--- src/rtl/bus_arbiter.sv ---
// Two-master round-robin arbiter and serial slave router for the bit-serial bus.
// Grants the bus, captures the slave-select prefix, then wires master and slave streams.
module bus_arbiter #(
    parameter int NUM_SLAVES = 3,
    parameter int SID_W      = 2,
    parameter int TIMEOUT    = 8
) (
    input  logic                  CLK,
    input  logic                  RSTN,
    input  logic [1:0]            M_BREQ,
    output logic [1:0]            M_GRANT,
    input  logic [1:0]            M_VALID,
    input  logic [1:0]            M_DOUT,
    input  logic [1:0]            M_RW,
    output logic [1:0]            M_DIN,
    output logic [1:0]            M_ACK,
    output logic [1:0]            M_SBSY,
    output logic [1:0]            M_ERR,
    output logic [NUM_SLAVES-1:0] S_AD_SEL,
    output logic                  S_RW,
    output logic                  S_BUS_OUT,
    input  logic [NUM_SLAVES-1:0] S_BUS_IN,
    input  logic [NUM_SLAVES-1:0] S_ACK,
    input  logic [NUM_SLAVES-1:0] S_SBSY
);

    localparam int BW = $clog2(SID_W + 1);
    localparam int TW = $clog2(TIMEOUT + 1);
    localparam logic [SID_W:0] NS_L = (SID_W + 1)'(NUM_SLAVES);

    typedef enum logic [1:0] {
        IDLE,
        SID,
        CONNECT
    } state_t;

    state_t           state;
    logic [1:0]       grant;
    logic [1:0]       err;
    logic             ptr;
    logic             gsel;
    logic [SID_W-1:0] sid;
    logic [BW-1:0]    bit_cnt;
    logic [TW-1:0]    to_cnt;

    logic             v_g;
    logic             d_g;
    logic             rw_g;
    logic             breq_g;
    logic             winner;
    logic [SID_W-1:0] sid_nxt;
    logic             sel_in;
    logic             sel_ack;
    logic             sel_bsy;
    logic             in_conn;

    always_comb begin
        v_g     = M_VALID[gsel];
        d_g     = M_DOUT[gsel];
        rw_g    = M_RW[gsel];
        breq_g  = M_BREQ[gsel];
        in_conn = (state == CONNECT);
        // on a tie the master that did not win last time goes next
        winner  = (M_BREQ == 2'b11) ? ~ptr : M_BREQ[1];
        sid_nxt = (sid >> 1) | (SID_W'(d_g) << (SID_W - 1));
        sel_in  = 1'b0;
        sel_ack = 1'b0;
        sel_bsy = 1'b0;
        for (int i = 0; i < NUM_SLAVES; i++) begin
            if (sid == SID_W'(i)) begin
                sel_in  = S_BUS_IN[i];
                sel_ack = S_ACK[i];
                sel_bsy = S_SBSY[i];
            end
        end
    end

    always_comb begin
        S_AD_SEL  = '0;
        S_RW      = 1'b0;
        S_BUS_OUT = 1'b0;
        M_DIN     = 2'b00;
        M_ACK     = 2'b00;
        M_SBSY    = 2'b00;
        if (in_conn) begin
            for (int i = 0; i < NUM_SLAVES; i++) begin
                if (sid == SID_W'(i)) begin
                    S_AD_SEL[i] = v_g;
                end
            end
            S_RW         = rw_g;
            S_BUS_OUT    = d_g;
            M_DIN[gsel]  = sel_in;
            M_ACK[gsel]  = sel_ack;
            M_SBSY[gsel] = sel_bsy;
        end
    end

    assign M_GRANT = grant;
    assign M_ERR   = err;

    always_ff @(posedge CLK) begin
        if (!RSTN) begin
            state   <= IDLE;
            grant   <= 2'b00;
            err     <= 2'b00;
            ptr     <= 1'b1;
            gsel    <= 1'b0;
            sid     <= '0;
            bit_cnt <= '0;
            to_cnt  <= '0;
        end else begin
            err <= 2'b00;
            unique case (state)
                IDLE: begin
                    if (|M_BREQ) begin
                        grant   <= winner ? 2'b10 : 2'b01;
                        ptr     <= winner;
                        gsel    <= winner;
                        sid     <= '0;
                        bit_cnt <= '0;
                        to_cnt  <= '0;
                        state   <= SID;
                    end
                end
                SID: begin
                    if (!breq_g) begin
                        grant <= 2'b00;
                        state <= IDLE;
                    end else if (v_g) begin
                        sid     <= sid_nxt;
                        bit_cnt <= bit_cnt + 1'b1;
                        if (bit_cnt == BW'(SID_W - 1)) begin
                            if ({1'b0, sid_nxt} < NS_L) begin
                                to_cnt <= '0;
                                state  <= CONNECT;
                            end else begin
                                err   <= gsel ? 2'b10 : 2'b01;
                                grant <= 2'b00;
                                state <= IDLE;
                            end
                        end
                    end
                end
                CONNECT: begin
                    if (!breq_g || (!v_g && !sel_bsy)) begin
                        grant <= 2'b00;
                        state <= IDLE;
                    end else if (sel_bsy) begin
                        to_cnt <= '0;
                    end else if (to_cnt == TW'(TIMEOUT - 1)) begin
                        err   <= gsel ? 2'b10 : 2'b01;
                        grant <= 2'b00;
                        state <= IDLE;
                    end else begin
                        to_cnt <= to_cnt + 1'b1;
                    end
                end
                default: state <= IDLE;
            endcase
        end
    end

endmodule

--- config.mk ---
export PLATFORM = asap7
export DESIGN_NAME = bus_arbiter
export DESIGN_NICKNAME = d
export VERILOG_FILES = /design/src/rtl/bus_arbiter.sv
export SDC_FILE = /design/constraint.sdc
export NUM_CORES = 1
export LEC_CHECK = 0
export BUFFER_PORTS_ARGS = -buffer_cell BUFx2_ASAP7_75t_R
export CAP_MARGIN = 20
export CORE_ASPECT_RATIO = 1.75
export CORE_MARGIN = 1
export CORE_UTILIZATION = 40
export CORNER = TC
export CTS_BUF_LIST = BUFx2_ASAP7_75t_R BUFx4_ASAP7_75t_R BUFx8_ASAP7_75t_R
export CTS_CLUSTER_DIAMETER = 30
export CTS_CLUSTER_SIZE = 30
export DETAILED_ROUTE_END_ITERATION = 16
export GPL_TIMING_DRIVEN = 0
export HOLD_SLACK_MARGIN = 6.0
export MAX_ROUTING_LAYER = M5
export PLACE_DENSITY = 0.63
export SLEW_MARGIN = 10
export SYNTH_ARGS = -nofsm -noshare
export SYNTH_HDL_FRONTEND = slang
export SYNTH_SLANG_ARGS = --single-unit
--- constraint.sdc ---
# times in ps, capacitances in fF
create_clock -name CLK -period 294 [get_ports CLK]
set_clock_uncertainty 20 [all_clocks]
set_input_delay 14.7 -clock CLK [delete_from_list [all_inputs] [get_ports CLK]]
set_output_delay 14.7 -clock CLK [all_outputs]
set_load 5 [all_outputs]
Word-level counts from Yosys, hierarchy flattened
Index checks and enable logic that the tools add are counted.
- word-level logic and storage cells: 123
- input bits: 19
- output and inout bits: 15
- flip-flop bits (word level): 16
- bitwise operators: 5
- equality and inequality tests: 19
- add/sub/neg operators: 2
- reductions and logical operators: 16
- magnitude comparators: 3
- multiplexer cells: 70
- operators with widths (cell ; number):
    2-to-1 mux 2 bit ; 30
    2-to-1 mux 4 bit ; 8
    2-to-1 mux 1 bit ; 24
    != test 2 bit (second input constant) ; 6
    != test 3 bit (second input constant) ; 4
    case mux 2 bit (2 select lines) ; 3
    case mux 2 bit (3 select lines) ; 2
    case mux 4 bit (3 select lines) ; 1
    AND reduction 8 bit ; 1
    AND reduction 7 bit ; 1
    bitwise AND 2 bit ; 3
    == test 2 x 1 -> 1 bit (second input constant) ; 3
    == test 2 bit (second input constant) ; 3
    AND reduction 5 bit ; 1
    adder 4 x 1 -> 4 bit (second input constant) ; 1
    == test 4 x 3 -> 1 bit (second input constant) ; 1
    zero test 2 bit ; 2
    AND reduction 4 bit ; 1
    zero test 1 bit ; 3
    2-to-1 mux 3 bit ; 1
    != test 3 x 1 -> 1 bit (second input constant) ; 1
    != test 3 x 2 -> 1 bit (second input constant) ; 1
    nonzero test 3 bit ; 1
    adder 2 x 1 -> 2 bit (second input constant) ; 1
    11 further kinds ; 12

Logic depth before layout (Yosys ltp)
Gate-level depths: netlist of the first run.
- depth after elaboration: 9
- depth in mapped cells: 8

Least setup slack after synthesis of the first run
No wires, ideal clock.
- kind: reg-to-reg
- start point: register gsel
- end point: register to_cnt[2]
- cell stages (with the launch flop): 8
- clock period less this slack: 288.0 ps
- setup slack: 6.0 ps
- required time: 253.6 ps
- data arrival time: 247.6 ps
- cells stage by stage: DFFHQNx1 > BUFx6f > AND2x2 > AO21x2 > AND4x1 > AO32x1 > AND4x1 > AO32x1
- longest elaborated chain between the ends: 7
- elaborated cells between the ends (all ways): 17
- classes of those cells: order compare (1); eq/ne (4); mux (6); bitwise (1); reduce/logical (5)
- RTL lines (what ; line ; source):
    start: declaration ; 41 ; logic gsel;
    start signal: assignment ; 119 ; gsel <= winner;
    parallel branches: the longest is 6 deep, another holds < comparator 2 bit ; n/a ;
    AND reduction 8 bit (no line) * ; n/a ;
    end signal: assignment ; 156 ; to_cnt <= to_cnt + 1'b1;
    end: declaration ; 44 ; logic [TW-1:0] to_cnt;
Mark *: on every way between the ends. The select of a mux whose other input is x is not followed.
A chain may end at the register's enable or synchronous reset.

Final worst setup path of the first run
Ends and elaborated chain as after synthesis.

==> results of run 1 <==
-- through the flow --
step,std cells,util,hold slack [ps],TNS [ps]
detailed placement,245,0.519,37.0,-24.9
finish,262,0.564,12.2,0
global placement,245,0.519,36.2,-22.9
global route,262,0.564,11.2,-13.8
CTS,258,0.550,12.0,0
floorplan,150,-,16.1,0
-- power by group through the flow --
stage	Sequential, mW	Clock [mW]	Combinational [mW]
final	0.0691	0.0434	0.0626
after global routing	0.0693	0.0455	0.0651
after CTS	0.0691	0.0437	0.0594
after detailed placement	0.0720	0	0.0560
after global placement	0.0720	0	0.0556
after floorplan	0.0718	0	0.0452
-- flip-flops by register name (all words and copies together), names as in the netlist --
name and cells:
ptr 1, state 2, to_cnt 4, bit_cnt 2, M_GRANT 2, gsel 1
M_ERR 2, sid 2
-- repair_timing --
| action | in CTS | in global routing |
|---|---|---|
| setup endpoints to repair | 12 | 16 |
| pin swaps | 4 | 6 |
| hold buffers | 3 | 0 |
| setup buffers | 6 | 4 |
| resized for setup | 8 | 8 |
| endpoints found under the hold margin | 4 | 0 |
-- critical path: cells and delay by family, from the launching register on --
family                 cells  cell delay [ps]
DFF                        1               59
buffers and inverters      1               24
and+or+nand+nor            3               98
AOI/OAI and AO/OA          3               79
-- placed cells by master (no fill, tap or decap), types with 2 or more instances in the layout --
| cell | n |
|---|---|
| AO32x1 | 5 |
| INVx2 | 2 |
| AND2x2 | 15 |
| BUFx3 | 12 |
| BUFx2 | 40 |
| AND3x1 | 21 |
| AOI21x1 | 3 |
| BUFx6f | 4 |
| AND4x1 | 4 |
| NAND3x1 | 2 |
| AO22x1 | 2 |
| DFFHQNx1 | 16 |
| AOI22x1 | 2 |
| NOR2x1 | 3 |
| OA21x2 | 12 |
| NAND2x1 | 3 |
| OR3x1 | 6 |
| AO21x1 | 10 |
| AND2x4 | 2 |
| INVx1 | 19 |
| OA211x2 | 6 |
-- final cells by class --
| class | instances | share of cell area |
|---|---|---|
| inverter | 22 | 0.0464 |
| sequential | 16 | 0.203 |
| clock buffer | 4 | 0.0172 |
| tap | 62 | 0.0788 |
| buffer | 8 | 0.0388 |
| timing repair buffer | 46 | 0.155 |
| multi-input combinational | 104 | 0.461 |
-- layer usage --
layer  vias up  GRT usage
M1         629          -
M4          30     0.0128
M6           0          -
M2         788      0.117
M7           -          -
M3          73      0.158
M5           0     0.0279
-- kinds of logic after synthesis --
family          count (synthesis)
buf+inv                        30
compound gates                 45
flops                          16
simple gates                   59
-- how the worst max path moves through the flow --
stage	startpoint	endpoint	slack [ps]	cells past startpoint
2_1_floorplan	gsel	to_cnt[2]	6	7
3_3_place_gp	gsel	to_cnt[2]	-11	7
3_5_place_dp	gsel	to_cnt[2]	-12	7
4_1_cts	gsel	to_cnt[2]	2	7
5_1_grt	gsel	to_cnt[2]	-5	7
6_report	gsel	to_cnt[2]	1	7
==> run summary, run 1 <==
Die Y -> 10.6 um
FF+latch count, synth -> 16
Sw Share -> 0.306
Worst slew pin tran -> 45.7 ps
P_leak -> 22.1 nW
Clock Latency Late Sink -> 45 ps
Seq pwr share -> 0.395
Endpoints failing hold -> 0
Area contributors post-synth -> DFFHQNx1, AND3x1, AND2x2
Fin crit period -> 293 ps
Slowest stage delay, CP -> 59 ps
Post-synthesis adder-cell area fraction -> 0
GRT Util Overall -> 0.0858
Psw -> 0.0537 mW
Post-synth top area cell -> DFFHQNx1
Total power -> 0.175 mW
Worst hold start -> M_BREQ[0]
Worst Hold Class -> input pin to flop
TritonCTS clock tree -> done
Placed inst area -> 21.1 sq um
Multi-input logic area -> 10.6 sq um
Initial drt markers -> 27
Sequential fraction of the synthesis area -> 0.276
Die W -> 6.91 um
Top cells by count, synth -> AND3x1, INVx1, AND2x2, DFFHQNx1, OA21x2
Ports -> 34
Wirelength, routed -> 394 um
Unrepaired setup endpoints after global routing -> yes
HPWL Detailed -> 317 um
Simple-Gate Fraction of Synth Area -> 0.322
Synth Net Count -> 169
Post-route ant nets -> 0
Vias in the first global route -> 1558
CP cell instances -> BUFx6f -> AND2x4 -> AO21x2 -> AND4x2 -> AO32x1 -> AND4x1 -> AO32x1
CORE AREA -> 40.7 sq um
Crit share post-route -> 0.996
Vias/cell -> 5.80
Fillers -> 254
Async S/R FF share, synth -> 0
Critical path data required time -> 308 ps
Max Cap Viol -> 0
Main combinational cell family by area after synthesis -> simple AND/OR/NAND/NOR gates
RD Place Congestion -> 0.559
CP endpoint kind -> flop
Via count -> 1520
Int Pwr -> 0.121 mW
Critical Path AT -> 306 ps
Power Dens Cells -> 7630 mW/mm^2
Most common cell in the netlist -> AND3x1
Max Clk Rate -> 3410 MHz
Critical Path Most Common Cell -> AO32x1
Final instance area -> 22.9 sq um
Worst vdd ir -> 3200 uV
# clock sinks -> 16
WL M2 -> 128 um
CTS Buf Count -> 3
Synth top area share -> 0.276
Hold path endpoint -> state[0]
Clock Pin Slew Worst Setup and Hold Paths -> 30 ps
M4 wire len -> 17 um
Synth Warn # -> 1
Compound-Gate Fraction of Synth Area -> 0.299
R2r endpoint -> to_cnt[2]
Count of unique library cells instantiated by Yosys -> 27
Share of cells above drive strength 1 -> 0.515
Clock Tree Buf Depth -> 2
Post-synthesis cell count -> 150
Slew margin rel. -> 0.857
Flop-to-flop setup slack -> 1 ps
Register area -> 4.67 sq um
Area grow syn2layout -> 35.9%
Status -> finished clean
Buffers on Ports -> 33
Diode count -> 0
Largest net degree at the start of global routing -> 11
Logic pwr share -> 0.357
Worst setup SP type -> flop
DRC errors left -> 0
Xor and xnor fraction of the mapped netlist area -> 0
CTS Root Cell -> BUFx2
TritonRoute pass-1 iters -> 2
R2R depth -> 7
Rows -> 31
Setup violators final -> 0
Clock Power Share -> 0.248
Setup ws final -> 1.07 ps
Final net count -> 220
WL per Instance -> 1.50 um
Initial Util -> 0.415
Synth Area per Inst -> 0.113 sq um
Top Metal Used -> M5
Cell area after synthesis -> 16.9 sq um
Global-route wire length before repair -> 646 um
Final slew viol count -> 0
Critical path class -> flop to flop
Top FF cell, synth -> DFFHQNx1
Hold Path Stages -> 3
GRT overflow -> 0
Critical path's slowest cell -> DFFHQNx1
H-tree depth -> 1
RR Startpoint -> gsel
Place WS -> -12.2 ps
Die area -> 73.2 sq um
Highest net fanout along the worst path -> 5
M3 routed WL -> 221 um
No activity file was read; power rests on OpenSTA's default activity.
==> run 2, diff against run 1 <==
Settings changed: CORE_MARGIN 1 to 0.5.
==> run summary, run 2 (same netlist as run 1, synthesis figures left out) <==
Status -> finished clean
Placed Cells -> 245
Slew margin rel. -> 0.838
Clock Pin Slew Worst Setup and Hold Paths -> 27 ps
Max Cap Viol -> 0
Worst slew pin tran -> 51.9 ps
WL per Instance -> 1.45 um
Final instance area -> 22.6 sq um
Final net count -> 218
CTS Buf Count -> 3
TritonRoute pass-1 iters -> 2
Max Clk Rate -> 3460 MHz
CP cell instances -> BUFx6f -> AND2x4 -> AO21x1 -> BUFx6f -> OA211x2 -> OA21x2 -> OR3x1 -> AO22x2
Slowest stage delay, CP -> 57 ps
Ports -> 34
Share of cells above drive strength 1 -> 0.508
Most frequent cells in the layout -> BUFx2, AND3x1, INVx1
CORE AREA -> 40.7 sq um
Initial drt markers -> 26
P_leak -> 21.4 nW
Area grow syn2layout -> 33.6%
# clock sinks -> 16
Clock Latency Late Sink -> 44 ps
Critical Path Most Common Cell -> BUFx6f
Critical path's slowest cell -> DFFHQNx1
Gr busiest metal -> M3
Worst setup SP type -> flop
Placed inst area -> 21.1 sq um
Die Y -> 9.59 um
Wirelength, routed -> 375 um
Unrepaired setup endpoints after global routing -> yes
H-tree depth -> 1
Worst Hold Class -> input pin to flop
Fin crit period -> 289 ps
Critical Path AT -> 313 ps
Routing usage on M2 -> 0.140
Power Dens Cells -> 7130 mW/mm^2
Largest Register -> to_cnt
GRT Util Overall -> 0.109
Diode count -> 0
Initial Util -> 0.415
Buffers on Ports -> 33
Post-route ant nets -> 0
CP endpoint kind -> flop
Fin cells -> 259
GRT overflow -> 0
HPWL Detailed -> 310 um
Global-route wire length before repair -> 599 um
Via count -> 1536
Rows -> 31
Die area -> 56.7 sq um
Endpoints failing hold -> 0
Critical path data required time -> 318 ps
Final slew viol count -> 0
Setup ws final -> 4.96 ps
Largest net degree at the start of global routing -> 11
Crit share post-route -> 0.983
GRT M4 Usage -> 0.0159
Vias in the first global route -> 1511
TritonCTS clock tree -> done
Commonest non-fill, non-tap cell in the layout -> BUFx2
Setup violators final -> 0
Number of flip-flops in the largest register -> 4
Critical path class -> flop to flop
Die W -> 5.91 um
Clock Tree Buf Depth -> 2
DRC errors left -> 0
Worst vdd ir -> 3040 uV
Vias/cell -> 5.93
Highest net fanout along the worst path -> 5
Place WS -> -11.8 ps
RD Place Congestion -> 0.531
GR Util M3 -> 0.211
CTS Root Cell -> BUFx2
==> run 2: cell types whose count changed in the layout (fill, tap and decap cells not counted), sizes merged <==
| cell | before | now |
|---|---|---|
| BUF | 58 | 55 |
==> run 2: cell type report <==
cell class                 count  area, sq um
buffer                         8        0.889
clock buffer                   3        0.219
fill                         250         18.1
inverter                      22         1.05
multi-input combinational    104         10.6
sequential                    16         4.67
tap                           62         1.81
timing repair buffer          44         3.35
==> run 2: where the power goes <==
part / total [mW] / leakage [nW] / internal, mW / switching [mW]
Combinational: 0.0613 / 17.7 / 0.0307 / 0.0306
Clock: 0.0303 / 0.205 / 0.0107 / 0.0197
Sequential: 0.0691 / 3.54 / 0.0681 / 0.00107
==> run 2: metal layers <==
layer / part of all wire / vias to the layer above / wire length (um)
M3: 0.58 / 61 / 218
M6: 0 / 0 / 0
M5: 0.069 / 0 / 26
M2: 0.30 / 821 / 114
M7: 0 / - / 0
M4: 0.043 / 30 / 16
M1: - / 624 / -
==> run 2: worst max-delay path, delay by kind of cell (launching register included) <==
kind | cells | cell delay [ps]
AND/OR/NAND/NOR | 2 | 47
AO/OA/AOI/OAI | 4 | 118
flip-flops | 1 | 57
buffers and inverters | 2 | 46
==> run 2: timing repair <==
action,in CTS,in global routing
setup buffers,7,1
gates resized for setup,7,7
hold buffers,3,0
pin swaps,1,4
endpoints found under the setup margin,11,15
hold endpoints to repair,3,0
==> run 2: worst paths after layout <==
kind | start | slack (ps) | end | cells past startpoint
max reg2reg | gsel | 5 | M_GRANT[1] | 8
min | M_BREQ[1] | 16 | M_GRANT[1] | 4
max | gsel | 5 | M_GRANT[1] | 8
min reg2reg | to_cnt[3] | 39 | to_cnt[3] | 2
==> run 2: stage by stage <==
stage           util  hold slack, ps  TNS [ps]  power [mW]
2_1_floorplan      -            16.1         0       0.117
3_3_place_gp   0.519            36.1     -19.1       0.128
3_5_place_dp   0.519            36.7     -23.9       0.128
4_1_cts        0.547            17.5         0       0.160
5_1_grt        0.554            16.5     -7.41       0.166
6_report       0.554            16.5         0       0.161
==> run 3, diff against run 2 <==
--- a/config.mk
+++ b/config.mk
@@ -16,5 +16,4 @@
 export CTS_CLUSTER_SIZE = 30
 export DETAILED_ROUTE_END_ITERATION = 16
-export GPL_TIMING_DRIVEN = 0
 export HOLD_SLACK_MARGIN = 6.0
 export MAX_ROUTING_LAYER = M5
--- a/constraint.sdc
+++ b/constraint.sdc
@@ -4,3 +4,3 @@
 set_input_delay 14.7 -clock CLK [delete_from_list [all_inputs] [get_ports CLK]]
 set_output_delay 14.7 -clock CLK [all_outputs]
-set_load 5 [all_outputs]
+set_load 2 [all_outputs]
==> run summary, run 3 (same netlist as run 1, synthesis figures left out) <==
Power Dens Cells -> 7040 mW/mm^2
H-tree depth -> 1
TritonRoute pass-1 iters -> 4
Critical path data required time -> 307 ps
Number of flip-flops in the largest register -> 4
Max Cap Viol -> 0
Most frequent cells in the layout -> BUFx2, BUFx3, INVx1, AND3x1, DFFHQNx1
RD Place Congestion -> 0.563
Crit share post-route -> 0.997
Final slew viol count -> 0
CP endpoint kind -> flop
Critical path class -> flop to flop
Die area -> 56.7 sq um
Clock Pin Slew Worst Setup and Hold Paths -> 29 ps
DRC errors left -> 0
CP cell instances -> AND2x2 -> AO21x2 -> AND4x2 -> AO32x1 -> AND4x1 -> AO32x1
TritonCTS clock tree -> done
HPWL Detailed -> 330 um
CTS Root Cell -> BUFx2
Clock Latency Late Sink -> 44 ps
P_leak -> 22.1 nW
Initial drt markers -> 16
Final net count -> 224
Slowest stage delay, CP -> 76 ps
WL M2 -> 124 um
Hold Path Stages -> 3
Setup Total Neg Slack -> 0 ps
Critical path's slowest cell -> DFFHQNx1
M4 wire len -> 18 um
Via count -> 1512
Worst Hold Class -> input pin to flop
R2R depth -> 6
Buffers on Ports -> 33
Largest Register -> to_cnt
Global-route wire length before repair -> 646 um
Worst hold slack -> 7.18 ps
Worst hold start -> RSTN
R2r endpoint -> to_cnt[1]
Worst vdd ir -> 3050 uV
Setup violators final -> 0
CORE AREA -> 40.7 sq um
Max Clk Rate -> 3410 MHz
Slew margin rel. -> 0.800
Flop-to-flop setup slack -> 0.9 ps
Unrepaired setup endpoints after global routing -> yes
Wirelength, routed -> 395 um
Critical Path AT -> 306 ps
Area grow syn2layout -> 35.7%
Commonest non-fill, non-tap cell in the layout -> BUFx2
Fillers -> 242
Die W -> 5.91 um
Worst setup SP type -> flop
Vias/cell -> 5.71
Endpoints failing hold -> 0
GRT overflow -> 0
Hold path endpoint -> to_cnt[3]
Register area -> 4.67 sq um
Die Y -> 9.59 um
Multi-input logic area -> 10.6 sq um
Fin crit period -> 293 ps
Ports -> 34
Diode count -> 0
Share of cells above drive strength 1 -> 0.517
Highest net fanout along the worst path -> 5
GRT Util Overall -> 0.116
Initial Util -> 0.415
Clock Tree Buf Depth -> 2
RR Startpoint -> gsel
Total power -> 0.161 mW
Worst slew pin tran -> 64.1 ps
M3 routed WL -> 229 um
Status -> finished clean
Critical Path Most Common Cell -> AO32x1
Largest net degree at the start of global routing -> 21
CTS Buf Count -> 3
Rows -> 31
Vias in the first global route -> 1585
Post-route ant nets -> 0
# clock sinks -> 16
WL per Instance -> 1.49 um
-- run 3: cell count changes in the layout (fill, tap and decap cells not counted) --
cell,before,now
BUFx3,11,24
BUFx2,40,36
BUFx6f,4,1
INVx1,19,21
INVx2,2,0
AO21x1,10,9
AO21x2,1,2
INVx3,0,1
INVx5,1,0
-- run 3: critical path: cells and delay by family, from the launching register on --
family | cells | cell delay (ps)
AO/OA/AOI/OAI | 3 | 78
flip-flops | 1 | 76
AND/OR/NAND/NOR | 3 | 107
-- run 3: worst max path at each step --
stage / endpoint / slack, ps / cells past startpoint / startpoint
2_1_floorplan: to_cnt[2] / 6 / 7 / gsel
3_3_place_gp: to_cnt[2] / -0.1 / 6 / gsel
3_5_place_dp: to_cnt[2] / -6 / 6 / gsel
4_1_cts: to_cnt[1] / -2 / 6 / gsel
5_1_grt: to_cnt[1] / -3 / 6 / gsel
6_report: to_cnt[1] / 0.9 / 6 / gsel
-- run 3: final cells by class --
class	instances	area share
Sequential cell	16	0.204
Inverter	22	0.0433
Multi-Input combinational cell	104	0.462
Clock buffer	3	0.00954
Timing Repair Buffer	58	0.203
Tap cell	62	0.0789
-- run 3: where the power goes --
part           switching [mW]  internal [mW]  total, mW
clock                  0.0209         0.0107     0.0316
sequential            0.00258         0.0681     0.0706
combinational          0.0275         0.0317     0.0592
total                  0.0510          0.110      0.161
-- run 3: metrics by stage --
stage / instance area [sq um] / util / instances / worst slack [ps]
2_1_floorplan: 16.9 / - / 150 / 5.99
3_3_place_gp: 22.0 / 0.541 / 256 / -0.0965
3_5_place_dp: 22.0 / 0.541 / 256 / -5.59
4_1_cts: 22.8 / 0.561 / 265 / -1.92
5_1_grt: 22.9 / 0.563 / 265 / -2.74
6_report: 22.9 / 0.563 / 265 / 0.916
-- run 3: routing by layer --
metal	up-vias	global-route usage	share of wire
M4	32	0.0166	0.046
M2	773	0.156	0.31
M6	0	-	0
M7	-	-	0
M5	0	0.0212	0.056
M3	71	0.230	0.58
M1	636	-	-
-- run 3: repair_timing --
item,CTS,global route
pin swaps,5,7
hold endpoints to repair,13,0
setup buffers,5,0
resized for setup,1,4
hold buffers,1,0
setup endpoints to repair,6,5
